[src/rtl/register_file_march_bist.sv]
// register_file_march_bist
//   March C- self-test controller for the L1 instruction-cache register files.
//   It drives the register-file test wrapper's single-port interface, checks
//   the returned read data against the expected background, and reports
//   pass/fail with the first failing address and march element.
//
//   Element sequence (B0 = all zeros, B1 = all ones):
//     M0 up: w0 | M1 up: r0,w1 | M2 up: r1,w0 | M3 down: r0,w1 | M4 down: r1,w0 | M5 up: r0
//
// Ports:
//   clk, rst_n        clock, asynchronous active-low reset
//   bist_start_i      one-cycle run request, accepted in IDLE or DONE only
//   bist_done_o       run finished; held until the next accepted start
//   bist_fail_o       mismatch seen; valid while bist_done_o = 1
//   bist_fail_addr_o  address of the first mismatch
//   bist_fail_elem_o  march element index (0..5) of the first mismatch
//   BIST              wrapper test-mode enable, high only while running
//   CSN_T, WEN_T      active-low chip select / write enable
//   A_T, D_T          test address / test write data
//   Q_T               test read data, valid READ_LAT cycles after a read issue
module register_file_march_bist #(
  parameter int ADDR_WIDTH = 5,
  parameter int DATA_WIDTH = 32,
  parameter int READ_LAT   = 1
) (
  input  logic                  clk,
  input  logic                  rst_n,
  input  logic                  bist_start_i,
  output logic                  bist_done_o,
  output logic                  bist_fail_o,
  output logic [ADDR_WIDTH-1:0] bist_fail_addr_o,
  output logic [2:0]            bist_fail_elem_o,
  output logic                  BIST,
  output logic                  CSN_T,
  output logic                  WEN_T,
  output logic [ADDR_WIDTH-1:0] A_T,
  output logic [DATA_WIDTH-1:0] D_T,
  input  logic [DATA_WIDTH-1:0] Q_T
);

  typedef enum logic [1:0] {
    S_IDLE = 2'd0,
    S_RUN  = 2'd1,
    S_DONE = 2'd2
  } state_t;

  localparam logic [1:0]            LAT       = 2'(READ_LAT);
  localparam logic [ADDR_WIDTH-1:0] ADDR_MAX  = '1;
  localparam logic [ADDR_WIDTH-1:0] ADDR_ONE  = ADDR_WIDTH'(1);
  localparam logic [2:0]            ELEM_LAST = 3'd5;

  // Read ops: every op of M5, and the first op of M1..M4.
  function automatic logic f_is_read(input logic [2:0] elem, input logic op);
    return (elem == 3'd5) || ((elem != 3'd0) && !op);
  endfunction

  // Background of an op: expected data for reads, write data for writes.
  function automatic logic f_ones(input logic [2:0] elem, input logic op);
    if (f_is_read(elem, op)) return (elem == 3'd2) || (elem == 3'd4);
    return (elem == 3'd1) || (elem == 3'd3);
  endfunction

  // Position of the op presented on the bus in the current cycle.
  state_t                r_state, w_state_nxt;
  logic [2:0]            r_elem, w_elem_nxt;
  logic                  r_op, w_op_nxt;        // op index within the element
  logic [ADDR_WIDTH-1:0] r_addr, w_addr_nxt;
  logic [1:0]            r_lat, w_lat_nxt;      // 0 = issue cycle of a read
  logic [DATA_WIDTH-1:0] r_exp, w_exp_nxt;      // expected read data, set at issue

  // Registered outputs.
  logic                  r_bist, w_bist_nxt;
  logic                  r_csn, w_csn_nxt;
  logic                  r_wen, w_wen_nxt;
  logic [ADDR_WIDTH-1:0] r_a, w_a_nxt;
  logic [DATA_WIDTH-1:0] r_d, w_d_nxt;
  logic                  r_done, w_done_nxt;
  logic                  r_fail, w_fail_nxt;
  logic [ADDR_WIDTH-1:0] r_fail_addr, w_fail_addr_nxt;
  logic [2:0]            r_fail_elem, w_fail_elem_nxt;

  logic w_cur_read, w_cur_last_cycle, w_cur_last_op, w_cur_desc;
  logic w_addr_end, w_miscompare, w_issue, w_nxt_read;

  assign w_cur_read       = f_is_read(r_elem, r_op);
  assign w_cur_last_cycle = !w_cur_read || (r_lat == LAT);
  assign w_cur_last_op    = (r_elem == 3'd0) || (r_elem == ELEM_LAST) || r_op;
  assign w_cur_desc       = (r_elem == 3'd3) || (r_elem == 3'd4);
  assign w_addr_end       = w_cur_desc ? (r_addr == '0) : (r_addr == ADDR_MAX);
  // Compare in the last cycle of a read op (the issue cycle when READ_LAT = 0).
  assign w_miscompare     = (r_state == S_RUN) && w_cur_read && w_cur_last_cycle &&
                            (Q_T != r_exp);

  // NOTE: every variable gets a default before the case so that no path
  // leaves one unassigned and infers a latch.
  always_comb begin
    w_state_nxt     = r_state;
    w_elem_nxt      = r_elem;
    w_op_nxt        = r_op;
    w_addr_nxt      = r_addr;
    w_lat_nxt       = r_lat;
    w_exp_nxt       = r_exp;
    w_done_nxt      = r_done;
    w_fail_nxt      = r_fail;
    w_fail_addr_nxt = r_fail_addr;
    w_fail_elem_nxt = r_fail_elem;
    w_bist_nxt      = 1'b0;
    w_csn_nxt       = 1'b1;
    w_wen_nxt       = 1'b1;
    w_a_nxt         = '0;
    w_d_nxt         = '0;
    w_issue         = 1'b0;
    w_nxt_read      = 1'b0;

    case (r_state)
      S_IDLE, S_DONE: begin
        if (bist_start_i) begin
          w_state_nxt     = S_RUN;
          w_elem_nxt      = 3'd0;
          w_op_nxt        = 1'b0;
          w_addr_nxt      = '0;
          w_done_nxt      = 1'b0;
          w_fail_nxt      = 1'b0;
          w_fail_addr_nxt = '0;
          w_fail_elem_nxt = 3'd0;
          w_issue         = 1'b1;
        end
      end
      S_RUN: begin
        if (w_miscompare) begin
          w_state_nxt     = S_DONE;
          w_done_nxt      = 1'b1;
          w_fail_nxt      = 1'b1;
          w_fail_addr_nxt = r_addr;
          w_fail_elem_nxt = r_elem;
        end else if (!w_cur_last_cycle) begin
          // Read wait cycle: bus idle, address held.
          w_lat_nxt  = r_lat + 2'd1;
          w_bist_nxt = 1'b1;
          w_a_nxt    = r_addr;
        end else if (!w_cur_last_op) begin
          w_op_nxt = 1'b1;
          w_issue  = 1'b1;
        end else if (!w_addr_end) begin
          w_op_nxt   = 1'b0;
          w_addr_nxt = w_cur_desc ? (r_addr - ADDR_ONE) : (r_addr + ADDR_ONE);
          w_issue    = 1'b1;
        end else if (r_elem == ELEM_LAST) begin
          w_state_nxt = S_DONE;
          w_done_nxt  = 1'b1;
        end else begin
          // Straight into the next element; M3 and M4 start at the top.
          w_elem_nxt = r_elem + 3'd1;
          w_op_nxt   = 1'b0;
          w_addr_nxt = ((r_elem == 3'd2) || (r_elem == 3'd3)) ? ADDR_MAX : '0;
          w_issue    = 1'b1;
        end
      end
      default: w_state_nxt = S_IDLE;
    endcase

    // Present the op selected above on the bus.
    if (w_issue) begin
      w_nxt_read = f_is_read(w_elem_nxt, w_op_nxt);
      w_lat_nxt  = 2'd0;
      w_bist_nxt = 1'b1;
      w_csn_nxt  = 1'b0;
      w_wen_nxt  = w_nxt_read;
      w_a_nxt    = w_addr_nxt;
      w_exp_nxt  = {DATA_WIDTH{f_ones(w_elem_nxt, w_op_nxt)}};
      w_d_nxt    = w_nxt_read ? '0 : w_exp_nxt;
    end
  end

  // NOTE: state and outputs are updated with non-blocking assignments so all
  // registers sample the same pre-edge values.
  always_ff @(posedge clk or negedge rst_n) begin
    if (!rst_n) begin
      r_state     <= S_IDLE;
      r_elem      <= 3'd0;
      r_op        <= 1'b0;
      r_addr      <= '0;
      r_lat       <= 2'd0;
      r_exp       <= '0;
      r_bist      <= 1'b0;
      r_csn       <= 1'b1;
      r_wen       <= 1'b1;
      r_a         <= '0;
      r_d         <= '0;
      r_done      <= 1'b0;
      r_fail      <= 1'b0;
      r_fail_addr <= '0;
      r_fail_elem <= 3'd0;
    end else begin
      r_state     <= w_state_nxt;
      r_elem      <= w_elem_nxt;
      r_op        <= w_op_nxt;
      r_addr      <= w_addr_nxt;
      r_lat       <= w_lat_nxt;
      r_exp       <= w_exp_nxt;
      r_bist      <= w_bist_nxt;
      r_csn       <= w_csn_nxt;
      r_wen       <= w_wen_nxt;
      r_a         <= w_a_nxt;
      r_d         <= w_d_nxt;
      r_done      <= w_done_nxt;
      r_fail      <= w_fail_nxt;
      r_fail_addr <= w_fail_addr_nxt;
      r_fail_elem <= w_fail_elem_nxt;
    end
  end

  assign BIST             = r_bist;
  assign CSN_T            = r_csn;
  assign WEN_T            = r_wen;
  assign A_T              = r_a;
  assign D_T              = r_d;
  assign bist_done_o      = r_done;
  assign bist_fail_o      = r_fail;
  assign bist_fail_addr_o = r_fail_addr;
  assign bist_fail_elem_o = r_fail_elem;

endmodule

[config.mk]
export PLATFORM = ihp-sg13g2
export DESIGN_NAME = register_file_march_bist
export DESIGN_NICKNAME = d
export VERILOG_FILES = /design/src/rtl/register_file_march_bist.sv
export SDC_FILE = /design/constraint.sdc
export NUM_CORES = 1
export LEC_CHECK = 0
export ABC_AREA = 1
export BUFFER_PORTS_ARGS = -buffer_cell sg13g2_buf_4
export CORE_MARGIN = 20
export CORE_UTILIZATION = 52
export CTS_CLUSTER_SIZE = 4
export DETAILED_ROUTE_END_ITERATION = 8
export PLACE_DENSITY = 0.82
export SLEW_MARGIN = 0
export SYNTH_ARGS = -nofsm -noshare
export SYNTH_HDL_FRONTEND = slang
export SYNTH_SLANG_ARGS = --single-unit
[constraint.sdc]
create_clock -name clk -period 1.35 [get_ports clk]
set_input_delay 0.135 -clock clk [delete_from_list [all_inputs] [get_ports clk]]
set_output_delay 0.135 -clock clk [all_outputs]
set_load 0.01 [all_outputs]
After elaboration in Yosys (flattened, before gate mapping)
Cells that the tools add are included.

Flip-flop bits (word level): 64. Output and inout port bits: 50. Word-level logic and storage cells: 143.

Add/sub/neg operators: 4. Eq/ne operators: 22. Mux-type cells: 73. Reduce and logical (&&, ||, !) cells: 29.

Operator list (number): 2-to-1 mux 5 bit (14); 2-to-1 mux 32 bit (2); != test 32 bit (1); 2-to-1 mux 1 bit (30); 2-to-1 mux 3 bit (8); 2-to-1 mux 2 bit (10); one-hot mux 5 bit (2 select lines) (2); == test 3 x 2 -> 1 bit (second input constant) (4); == test 3 bit (second input constant) (4); != test 3 bit (second input constant) (4); one-hot mux 3 bit (2 select lines) (2); logical OR 1 bit (9); one-hot mux 1 bit (2 select lines) (4); AND reduction 3 bit (2); AND reduction 6 bit (1); nonzero test 3 bit (2); adder 5 x 1 -> 5 bit (second input constant) (1); == test 5 bit (second input constant) (1); logical AND 1 bit (5); zero test 5 bit (1); AND reduction 5 bit (1); subtractor 5 x 1 -> 5 bit (second input constant) (1); == test 2 x 1 -> 1 bit (second input constant) (2); != test 2 x 1 -> 1 bit (second input constant) (2); other kinds (11) (15).

Depth between registers and ports, before layout
Gate-level depths: netlist of the first run.

Depth in word-level cells: 17. Gate-level depth with buffers: 16. Mapped depth without buffers: 16.

Worst setup path after synthesis of the first run
OpenSTA, ideal clock, no wires.

Path type: flip-flop to flip-flop. From: register r_elem[2]. To: register r_a[0] (netlist: A_T[0]). Arrival: 1.113 ns. Data required time: 1.228 ns. Setup slack: 0.115 ns. Stages on the path, launching flop included: 12. Path buffers: 0. Clock period less this slack: 1.235 ns. Cell sequence: dfrbpq_1 -> inv_4 -> nand3_1 -> nand2_2 -> nand3_1 -> nand2_2 -> nand2_2 -> nand3_1 -> nor3_2 -> o21ai_1 -> nand2_1 -> o21ai_1.

Cells in the longest elaborated chain, start to end: 10. Elaborated cells between the ends (all ways): 36. Classes of those cells: eq/ne: 4; mux: 19; reduce/logical: 13.

Ends and longest elaborated chain: start: declaration (line 65) `logic [2:0] r_elem, w_elem_nxt;`; start signal: assignment (line 196) `r_elem <= w_elem_nxt;`; == test 3 x 2 -> 1 bit (tied with other cells) (line 155) `w_addr_nxt = ((r_elem == 3'd2) || (r_elem == 3'd3)) ? ADDR_MAX : '0;`; logical OR 1 bit or logical AND 1 bit (tied branches) (line 155, 54); 2-to-1 mux 5 bit or logical OR 1 bit (tied branches) (line 155, 54); 2-to-1 mux 5 bit or zero test 1 bit (tied branches) (line 148, 86); 2-to-1 mux 5 bit or logical OR 1 bit (tied branches) (line 144, 86); 2-to-1 mux 5 bit or logical AND 1 bit (tied branches) (line 141, 91); 2-to-1 mux 5 bit or logical AND 1 bit (tied branches) (line 136, 91); 2-to-1 mux 5 bit or 2-to-1 mux 1 bit (tied branches) (line 130) `if (w_miscompare) begin`; one-hot mux 5 bit (2 select lines) (tied with other cells) (line 115) `case (r_state)`; 2-to-1 mux 5 bit (*) (line 163) `if (w_issue) begin`; net w_a_nxt[0] (line 75) `logic [ADDR_WIDTH-1:0] r_a, w_a_nxt;`; end signal: assignment (line 204) `r_a <= w_a_nxt;`; end: declaration (line 75).

The timed path passes the listed nets; every way through them passes the cells marked *. A chain may end at the register's enable or synchronous reset.

Worst setup path in the final report of the first run
From: register r_exp[0] (netlist name). To: register r_a[2] (netlist: A_T[2]).

Cells in the longest elaborated chain, start to end: 5. Elaborated cells between the ends (all ways): 9. Classes of those cells: eq/ne: 1; mux: 7; reduce/logical: 1.

Ends and longest elaborated chain: != test 32 bit (*) (line 92) `(Q_T != r_exp);`; logical AND 1 bit (*) (line 91) `assign w_miscompare = (r_state == S_RUN) && w_cur_read && w_cur_last_cycle &&`; 2-to-1 mux 5 bit or 2-to-1 mux 1 bit (tied branches) (line 130); one-hot mux 5 bit (2 select lines) (tied with other cells) (line 115); 2-to-1 mux 5 bit (*) (line 163); net w_a_nxt[2] (line 75).

Marked as above.

==> run_results.csv, run 1 <==
group,metric,value,unit
route,drc,0,
route,dr.pass1.iters,4,
setup_path,end_kind,"flop",
place,dpl_worst_slack,-0.0746,ns
grt,grt_pass1_vias,2230,
grt,grt_overflow_total,0,
synth,synth-simple-area-share,34.4,%
place,dp_hpwl,7500,um
sta,fin_crit_sh,107,%
floorplanning,core,7190,sq um
finish,nets,460,
power_and_ir_drop,p_per_area,547,nW/um^2
setup_path,critPathRequiredTime,1.46,ns
floorplanning,start_util,54.8,%
setup_path,cp.arrival,1.56,ns
route,wl_per_cell,22.1,um
status,run_status,"finished with violations",
status,failed_checks,"negative setup slack",
synth,yosysSeqAreaShare,41.1,%
floorplanning,nWellTaps,0,
synth,synth_area_per_cell,12.6,sq um
floorplanning,die_area,16100,sq um
run,drv_cap,0,
cts,numCtsBuffers,9,
grt,antenna_found_initial,0,
sta,finalCriticalPeriod,1.45,ns
cts,clockRootBuffer,"buf_4",
finish,drive_above_1_share,39.1,%
place,gp_congestion,0.543,
sta,rsz0062_at_grt,"yes",
sta,finClkSkew,0.00809,ns
sta,final-hold-violation-count,0,
sta,drv_fanout,0,
place,io_buffers,84,
setup_path,crit_top_cell,"nand2_2",
hold_path,hp-class,"in -> async",
synth,synth_mux_area_share,0,%
sta,relSlewSlack,89.8,%
cts,clk_latency,0.23,ns
finish,antenna_cells,0,
setup_path,critical-path-max-stage-delay,0.21,ns
route,num_vias,2321,
sta,slew_viol_final,0,
synth,synth-compound-area-share,10.5,%
grt,grt_pass1_wl,14000,um
synth,syn-num-nets,347,
sta,whs,0.126,ns
synth,ys_types,26,
setup_path,critPathSlowestCell,"dfrbpq_2",
route,initialDrtViolationCount,125,
power_and_ir_drop,p_total,0.00309,W
floorplanning,num_rows,22,
finish,syn2layout_area_growth,43.2,%
synth,ys_seq_elements,33,
setup_path,critPathKind,"reg -> reg",
route,wirelength,9490,um
floorplanning,fp.dieH,127,um
synth,netlist_area,3940,sq um
cts,cts.clk_slew.worst_paths,0.04,ns
synth,synth_comb_area_leader,"simple AND/OR/NAND/NOR gates",
grt,grt_start_max_net_pins,9,
grt,track_usage,7.90,%
floorplanning,die_width,127,um
synth,synth-xor-area-share,1.47,%
setup_path,cp_max_fo,5,
sta,worstMarginPinSlew,0.255,ns
setup_path,start_kind,"flop",
sta,setup_viol,12,
cts,cts_max_path_buffers,2,
power_and_ir_drop,peakVddDrop,7.60,mV
cts,cts_max_level,3,
cts,cts_tree,"built",
synth,synth_cells,312,
setup_path,cp_cell_sequence,"buf_8, nand2_1, nand2b_1, nor2_1, nor2_2, nor2_2, nand2_2, nand2_2, nand3_1, nor3_2, o21ai_1, nand2_2, o21ai_1",
route,vias_per_cell,5.40,
sta,timing.fmax,691,MHz
floorplanning,pin_count,85,
sta,finalWorstSetupSlack,-0.0981,ns
cts,cts_num_sinks,33,
power_and_ir_drop,leakage,146,nW
route,drtAntennaViolNets,0,
synth,yosys_warnings,1,
final cells by class:
cell class / count / area [sq um]
Inverter: 36 / 223
Sequential cell: 33 / 1620
Timing Repair Buffer: 136 / 1680
Multi-Input combinational cell: 209 / 1950
Fill cell: 307 / 1550
Clock buffer: 9 / 131
Clock inverter: 7 / 38.1
routing by layer:
metal | global-route usage [%] | vias to the layer above | wire length [um]
Metal5 | 0 | - | 0
Metal4 | 0 | 0 | 376
Metal3 | 12.4 | 74 | 4120
Metal1 | - | 1217 | -
Metal2 | 20.2 | 1030 | 4990
flip-flops by register name (all words and copies together), names as in the netlist:
name,count
r_exp,1
r_elem,3
bist_fail_addr_o,5
r_op,1
bist_done_o,1
r_lat,2
CSN_T,1
r_state,2
D_T,1
WEN_T,1
r_addr,5
bist_fail_elem_o,3
BIST,1
A_T,5
bist_fail_o,1
logic make-up (layout without fill, tap and decap cells):
kind of cell              Yosys count  count (layout)
xor gates and xnor gates            4               4
and+or+nand+nor                   162             162
AOI/OAI and AO/OA                  43              43
DFF                                33              33
buffers and inverters              70             188
worst max-delay path: cells and delay by family, from the launching register on:
family | cells | cell delay, ns
flip-flops | 1 | 0.21
buffers and inverters | 1 | 0.08
AO/OA/AOI/OAI | 2 | 0.20
AND/OR/NAND/NOR | 10 | 0.83
power breakdown:
| part | switching, W | total (W) | internal (W) |
|---|---|---|---|
| Sequential | 0.0000578 | 0.00161 | 0.00156 |
| Combinational | 0.000549 | 0.000968 | 0.000418 |
| Clock | 0.000245 | 0.000505 | 0.000259 |
final timing paths:
check / start / cells past startpoint / end / slack [ns]
max in group asynchronous: rst_n / 2 / r_state[1]$_DFFE_PN0P_ / 0.93
min in group clk: bist_start_i / 4 / r_state[1]$_DFFE_PN0P_ / 0.19
setup / recovery: r_exp[0]$_DFFE_PN0P_ / 13 / A_T[2]$_DFF_PN0_ / -0.1
hold / removal: rst_n / 1 / bist_fail_addr_o[2]$_DFFE_PN0P_ / 0.13
hold reg to reg: r_lat[1]$_DFFE_PN0P_ / 2 / r_lat[1]$_DFFE_PN0P_ / 0.28
setup reg to reg: r_exp[0]$_DFFE_PN0P_ / 13 / A_T[2]$_DFF_PN0_ / -0.1
cells in the mapped netlist:
cell type   n  area, sq um
nand2_1    62          450
nor2_1     37          269
dfrbpq_1   33         1620
buf_1      31          225
o21ai_1    27          245
inv_1      26          142
nand3_1    23          209
nand2_2    12          131
a21oi_1    11         99.8
inv_2       8         58.1
nand2b_1    6         54.4
nor2_2      6         65.3
nor3_1      6         54.4
nor2b_1     4         36.3
a21oi_2     3         43.5
xnor2_1     3         43.5
a21o_1      2         25.4
inv_4       2         21.8
nand4_1     2         21.8
nor3_2      2         32.7
buf_2       1         9.07
buf_4       1         14.5
buf_8       1         23.6
nor4_1      1         10.9
nor4_2      1         21.8
xor2_1      1         14.5
through the flow:
step / instances / TNS, ns / utilization [%] / instance area, sq um
2_1_floorplan: 312 / 0 / - / 3940
4_1_cts: 427 / -0.207 / 76.5 / 5500
5_1_grt: 430 / -3.85 / 78.5 / 5640
3_3_place_gp: 401 / -0.137 / 72.3 / 5190
3_5_place_dp: 401 / -0.688 / 72.3 / 5190
6_report: 430 / -0.567 / 78.5 / 5640
cell usage in the layout (no fill, tap or decap):
master    count
nor2b_1       4
dfrbpq_1     30
xor2_1        1
dfrbpq_2      3
nor3_2        3
nand2_1      50
nand3_1      23
a21o_1        2
buf_4        94
o21ai_1      27
inv_1        32
nor2_2       11
buf_1        41
buf_2         6
inv_2         9
nand4_1       2
a21oi_2      10
a21oi_1       4
xnor2_1       3
nor3_1        5
nor2_1       32
buf_8         4
nand2_2      24
nand2b_1      6
inv_4         2
nor4_2        2
repair_timing:
item	CTS	global route
setup buffers	10	5
gates resized for setup	12	26
endpoints found under the setup margin	24	30
pin swaps	3	14
hold buffers	0	0
No activity file was read; power rests on OpenSTA's default activity.
==> inputs of run 2 (changes only) <==
Settings changed: CELL_PAD_IN_SITES_DETAIL_PLACEMENT from default to 0, CELL_PAD_IN_SITES_GLOBAL_PLACEMENT from default to 1, CORE_UTILIZATION 52 to 38, PLACE_DENSITY 0.82 to default, PLACE_DENSITY_LB_ADDON from default to 0.1.
==> run_results.csv, run 2 (synthesis gave the netlist of run 1 again) <==
group,metric,value,unit
status,run_status,"complete, no violations",
cts,clockRootBuffer,"buf_4",
sta,fin_crit_sh,99.5,%
grt,grt_start_max_net_pins,9,
place,gp_congestion,0.520,
sta,setup_viol,0,
grt,track_usage,6.44,%
finish,syn2layout_area_growth,45.7,%
grt,grt_pass1_wl,14200,um
floorplanning,pin_count,85,
floorplanning,start_util,39.6,%
cts,numCtsBuffers,9,
hold_path,hp-class,"in -> async",
floorplanning,die_width,142,um
route,wl_per_cell,20.9,um
sta,rsz0062_at_grt,"yes",
floorplanning,core,9950,sq um
finish,fillers,574,
grt,antenna_found_initial,0,
route,wl_metal4,96,um
power_and_ir_drop,p_total,0.00309,W
setup_path,r2r-start,"r_elem[1]$_DFF_PN0_",
finish,drive_above_1_share,36.8,%
route,initialDrtViolationCount,127,
floorplanning,die_area,20100,sq um
finish,antenna_cells,0,
setup_path,start_kind,"flop",
cts,cts_max_path_buffers,2,
cts,cts_num_sinks,33,
setup_path,rr_endpoint,"r_addr[1]$_DFF_PN0_",
sta,relSlewSlack,91.5,%
floorplanning,fp.dieH,142,um
route,num_vias,2255,
sta,worstMarginPinSlew,0.214,ns
setup_path,critPathKind,"reg -> reg",
place,placed_area,5350,sq um
place,dp_hpwl,7690,um
finish,mostFrequentLayoutCells,"buf_4 (95), buf_1 (57), nand2_1 (55), inv_1 (31), dfrbpq_1 (29)",
sta,tns,0,ns
finish,finish.instance_area,5740,sq um
cts,cts_tree,"built",
route,dr.pass1.iters,4,
route,wl_metal2,4450,um
route,drtAntennaViolNets,0,
sta,final-hold-violation-count,0,
power_and_ir_drop,p_per_area,539,nW/um^2
route,wl_metal3,4760,um
setup_path,reg2reg_slack,0.007,ns
route,vias_per_cell,5.06,
sta,finClkSkew,0.00555,ns
sta,drv_fanout,0,
setup_path,end_kind,"flop",
setup_path,critPathRequiredTime,1.46,ns
setup_path,reg2reg_depth,12,
sta,slew_viol_final,0,
place,dpl_worst_slack,-0.0694,ns
power_and_ir_drop,leakage,303,nW
sta,whs,0.0949,ns
route,drc,0,
finish,nets,476,
cts,cts_max_level,3,
cts,cts.clk_slew.worst_paths,0.04,ns
run,drv_cap,0,
grt,grt_pass1_vias,2300,
grt,grt_overflow_total,0,
cts,ctsHoldBuffers,0,
setup_path,cp.arrival,1.45,ns
place,io_buffers,84,
route,wirelength,9300,um
sta,finalWorstSetupSlack,0.00656,ns
power_and_ir_drop,peakVddDrop,5.80,mV
floorplanning,nWellTaps,0,
setup_path,cp_max_fo,4,
sta,timing.fmax,744,MHz
floorplanning,num_rows,26,
sta,finalCriticalPeriod,1.34,ns
cts,clk_latency,0.23,ns
finish,final_common_cell,"buf_4",
==> run 2: cell types whose count changed in the layout (fill, tap and decap cells not counted) <==
cell	previous run	this run
buf_1	41	57
buf_4	94	95
a21oi_2	10	5
dfrbpq_1	30	29
nor2_1	32	28
nor2_2	11	15
inv_4	2	3
nand2_1	50	55
a21oi_1	4	9
dfrbpq_2	3	4
inv_1	32	31
nand2_2	24	19
buf_2	6	5
==> run 2: routing by layer <==
metal / share of wire, % / global-route usage (%) / vias to the layer above
Metal1: - / - / 1256
Metal2: 48 / 14.6 / 974
Metal3: 51 / 11.5 / 25
Metal4: 1.0 / 0 / 0
Metal5: 0 / 0 / -
==> run 2: through the flow <==
step	util, %	cells
3_5_place_dp	53.8	417
5_1_grt	57.6	446
2_1_floorplan	-	312
6_report	57.6	446
3_3_place_gp	53.8	417
4_1_cts	56.0	436
==> run 2: report_power, final <==
group / switching (W) / internal, W / total, W
sequential: 0.0000460 / 0.00156 / 0.00160
combinational: 0.000553 / 0.000432 / 0.000985
clock: 0.000244 / 0.000259 / 0.000503
==> run 2: how the worst max path moves through the flow <==
stage	slack [ns]	start	depth (start not counted)	to
2_1_floorplan	0.12	r_elem[2]$_DFF_PN0_	11	A_T[0]$_DFF_PN0_
3_3_place_gp	-0.07	r_elem[1]$_DFF_PN0_	11	r_addr[3]$_DFF_PN0_
3_5_place_dp	-0.07	r_elem[1]$_DFF_PN0_	11	A_T[4]$_DFF_PN0_
4_1_cts	-0.04	r_exp[0]$_DFFE_PN0P_	14	r_addr[1]$_DFF_PN0_
5_1_grt	-0.14	r_exp[0]$_DFFE_PN0P_	14	A_T[4]$_DFF_PN0_
6_report	0.007	r_elem[1]$_DFF_PN0_	12	r_addr[1]$_DFF_PN0_
==> run 2: final cells by class <==
class / instances / area, sq um / share of cell area [%]
inverters: 36 / 229 / 3.98
multi-input cells: 209 / 1910 / 33.4
clock buffers: 9 / 131 / 2.28
repair buffers: 152 / 1800 / 31.4
clock inverters: 7 / 38.1 / 0.664
flip-flops and latches: 33 / 1620 / 28.3
==> run 2: timing repair <==
action / CTS / global route
resized for setup: 9 / 20
endpoints found under the setup margin: 17 / 27
pin swaps: 8 / 8
setup buffers: 3 / 10
==> run 2: worst max-delay path, cell delays in order, from the launching register on <==
cell and delay, ns:
dfrbpq_2 0.20, buf_1 0.08, inv_2 0.03, nand3_1 0.07
inv_2 0.06, buf_8 0.08, o21ai_1 0.17, nand3_1 0.16
nor3_2 0.10, buf_2 0.12, o21ai_1 0.05, nand2_1 0.06
o21ai_1 0.06
==> inputs of run 3 (changes only) <==
Settings changed: RECOVER_POWER from default to 100.
Clock period 1.35 ns to 1.3 ns, I/O delays scaled along.
==> run_results.csv, run 3 (synthesis gave the netlist of run 1 again) <==
group,metric,value,unit
finish,mostFrequentLayoutCells,"buf_1 (83), buf_4 (56), nand2_1 (48), inv_1 (30), nor2_1 (29)",
sta,finClkSkew,0.00589,ns
route,top_layer,"Metal4",
power_and_ir_drop,switching_share,27.7,%
route,wl_metal4,176,um
finish,multi_input_area,1930,sq um
floorplanning,pin_count,85,
floorplanning,die_width,142,um
route,wirelength,9640,um
grt,grt_pass1_wl,14700,um
power_and_ir_drop,internal-power,0.00241,W
sta,slew_viol_final,0,
setup_path,cp_cell_sequence,"buf_8, nand2_1, nand2b_1, nor2_1, nor2_2, nor2_2, nand2_2, nand2_2, nand3_1, nor3_2, o21ai_1, nand3_1, nand2_1",
sta,timing.fmax,725,MHz
place,dp_hpwl,7880,um
power_and_ir_drop,p_per_area,582,nW/um^2
cts,cts.clk_slew.worst_paths,0.04,ns
cts,clk_latency,0.22,ns
sta,finalWorstSetupSlack,-0.0786,ns
grt,grt_pass1_vias,2337,
setup_path,critPathKind,"reg -> reg",
cts,numCtsBuffers,9,
sta,worstMarginPinSlew,0.259,ns
grt,grt_overflow_total,0,
hold_path,hp-class,"in -> async",
setup_path,path_depth,13,
grt,track_usage,6.65,%
power_and_ir_drop,peakVddDrop,13.2,mV
finish,layout.cells.non_filler,456,
setup_path,critPathSlowestCell,"nor3_2",
place,placed_cells,430,
setup_path,start_kind,"flop",
sta,relSlewSlack,89.7,%
finish,drive_above_1_share,29.2,%
floorplanning,num_rows,26,
floorplanning,nWellTaps,0,
sta,whs,0.156,ns
grt,grt_start_max_net_pins,9,
sta,setup_viol,21,
floorplanning,core,9950,sq um
setup_path,cp_max_fo,8,
finish,fillers,594,
finish,register_area,1630,sq um
power_and_ir_drop,power_frac_comb,34.3,%
finish,antenna_cells,0,
cts,clockRootBuffer,"buf_4",
setup_path,critPathRequiredTime,1.41,ns
finish,utilization,57.4,%
power_and_ir_drop,p_switching,0.000922,W
setup_path,worstPathBufferInverterCount,1,
sta,tns,-0.920,ns
place,gp_congestion,0.518,
setup_path,critical-path-max-stage-delay,0.22,ns
setup_path,reg2reg_depth,13,
finish,final_common_cell,"buf_1",
sta,finalCriticalPeriod,1.38,ns
place,io_buffers,84,
power_and_ir_drop,power_frac_clock,16.0,%
cts,cts_num_sinks,33,
sta,fin_crit_sh,106,%
route,wl_metal3,4930,um
route,initialDrtViolationCount,125,
route,drtAntennaViolNets,0,
cts,ctsHoldBuffers,0,
run,drv_cap,0,
route,wl_metal2,4540,um
setup_path,end_kind,"flop",
finish,syn2layout_area_growth,45.2,%
route,num_vias,2343,
route,vias_per_cell,5.14,
status,run_status,"finished with violations",
route,wl_per_cell,21.1,um
finish,nets,486,
floorplanning,fp.dieH,142,um
floorplanning,die_area,20100,sq um
status,failed_checks,"negative setup slack",
cts,cts_max_level,3,
sta,final-hold-violation-count,0,
setup_path,cp.arrival,1.49,ns
power_and_ir_drop,leakage,295,nW
route,dr.pass1.iters,4,
cts,cts_tree,"built",
sta,rsz0062_at_grt,"yes",
cts,cts_max_path_buffers,2,
route,drc,0,
setup_path,path_delay_family,"simple AND/OR/NAND/NOR gates",
floorplanning,start_util,39.6,%
power_and_ir_drop,p_seq_share,49.7,%
grt,antenna_found_initial,0,
sta,drv_fanout,0,
[run 3: cell types whose count changed in the layout (fill, tap and decap cells not counted), moves of 2 or more]
cell,change
buf_4,-39
buf_1,+26
dlygate4sd2_1,+20
nand2_1,-7
nand2_2,+7
dlygate4sd1_1,+2
[run 3: layer usage]
layer	vias to the layer above	GRT usage, %
Metal3	34	11.7
Metal1	1277	-
Metal2	1032	15.2
Metal5	-	0
Metal4	0	0.0471
[run 3: repair_timing]
action,CTS,global route
resized for setup,15,29
endpoints found under the hold margin,0,0
setup endpoints to repair,18,30
pin swaps,14,9
setup buffers,7,5
[run 3: area by class of cell]
| type | count | share of cell area (%) |
|---|---|---|
| multi-input cells | 209 | 33.7 |
| repair buffers | 162 | 30.9 |
| flip-flops and latches | 33 | 28.4 |
| clock inverters | 7 | 0.666 |
| inverters | 36 | 4.03 |
| clock buffers | 9 | 2.28 |
[run 3: through the flow]
| step | area (sq um) | power [W] | setup slack, ns |
|---|---|---|---|
| global placement | 5460 | 0.00268 | -0.0930 |
| detailed placement | 5460 | 0.00267 | -0.0852 |
| finish | 5720 | 0.00333 | -0.0786 |
| global route | 5720 | 0.00352 | -0.214 |
| CTS | 5730 | 0.00324 | -0.0875 |
| floorplan | 3940 | 0.00215 | 0.0653 |
[run 3: path summary, 6_finish.rpt]
kind                                      start                       to  slack, ns
max                        r_exp[0]$_DFFE_PN0P_         A_T[4]$_DFF_PN0_      -0.08
min                                       rst_n      r_addr[2]$_DFF_PN0_       0.16
max reg2reg                r_exp[0]$_DFFE_PN0P_         A_T[4]$_DFF_PN0_      -0.08
min reg2reg                r_lat[1]$_DFFE_PN0P_     r_lat[1]$_DFFE_PN0P_       0.28
max in group asynchronous                 rst_n  bist_done_o$_DFFE_PN0P_       0.58
min in group clk                   bist_start_i   r_state[1]$_DFFE_PN0P_       0.18
[run 3: power groups by stage]
stage | registers (W) | logic (W) | clock network, W
after floorplan | 0.00169 | 0.000460 | 0
after global placement | 0.00167 | 0.00100 | 0
after detailed placement | 0.00168 | 0.000997 | 0
after CTS | 0.00166 | 0.00103 | 0.000548
after global routing | 0.00167 | 0.00126 | 0.000598
final | 0.00166 | 0.00114 | 0.000532
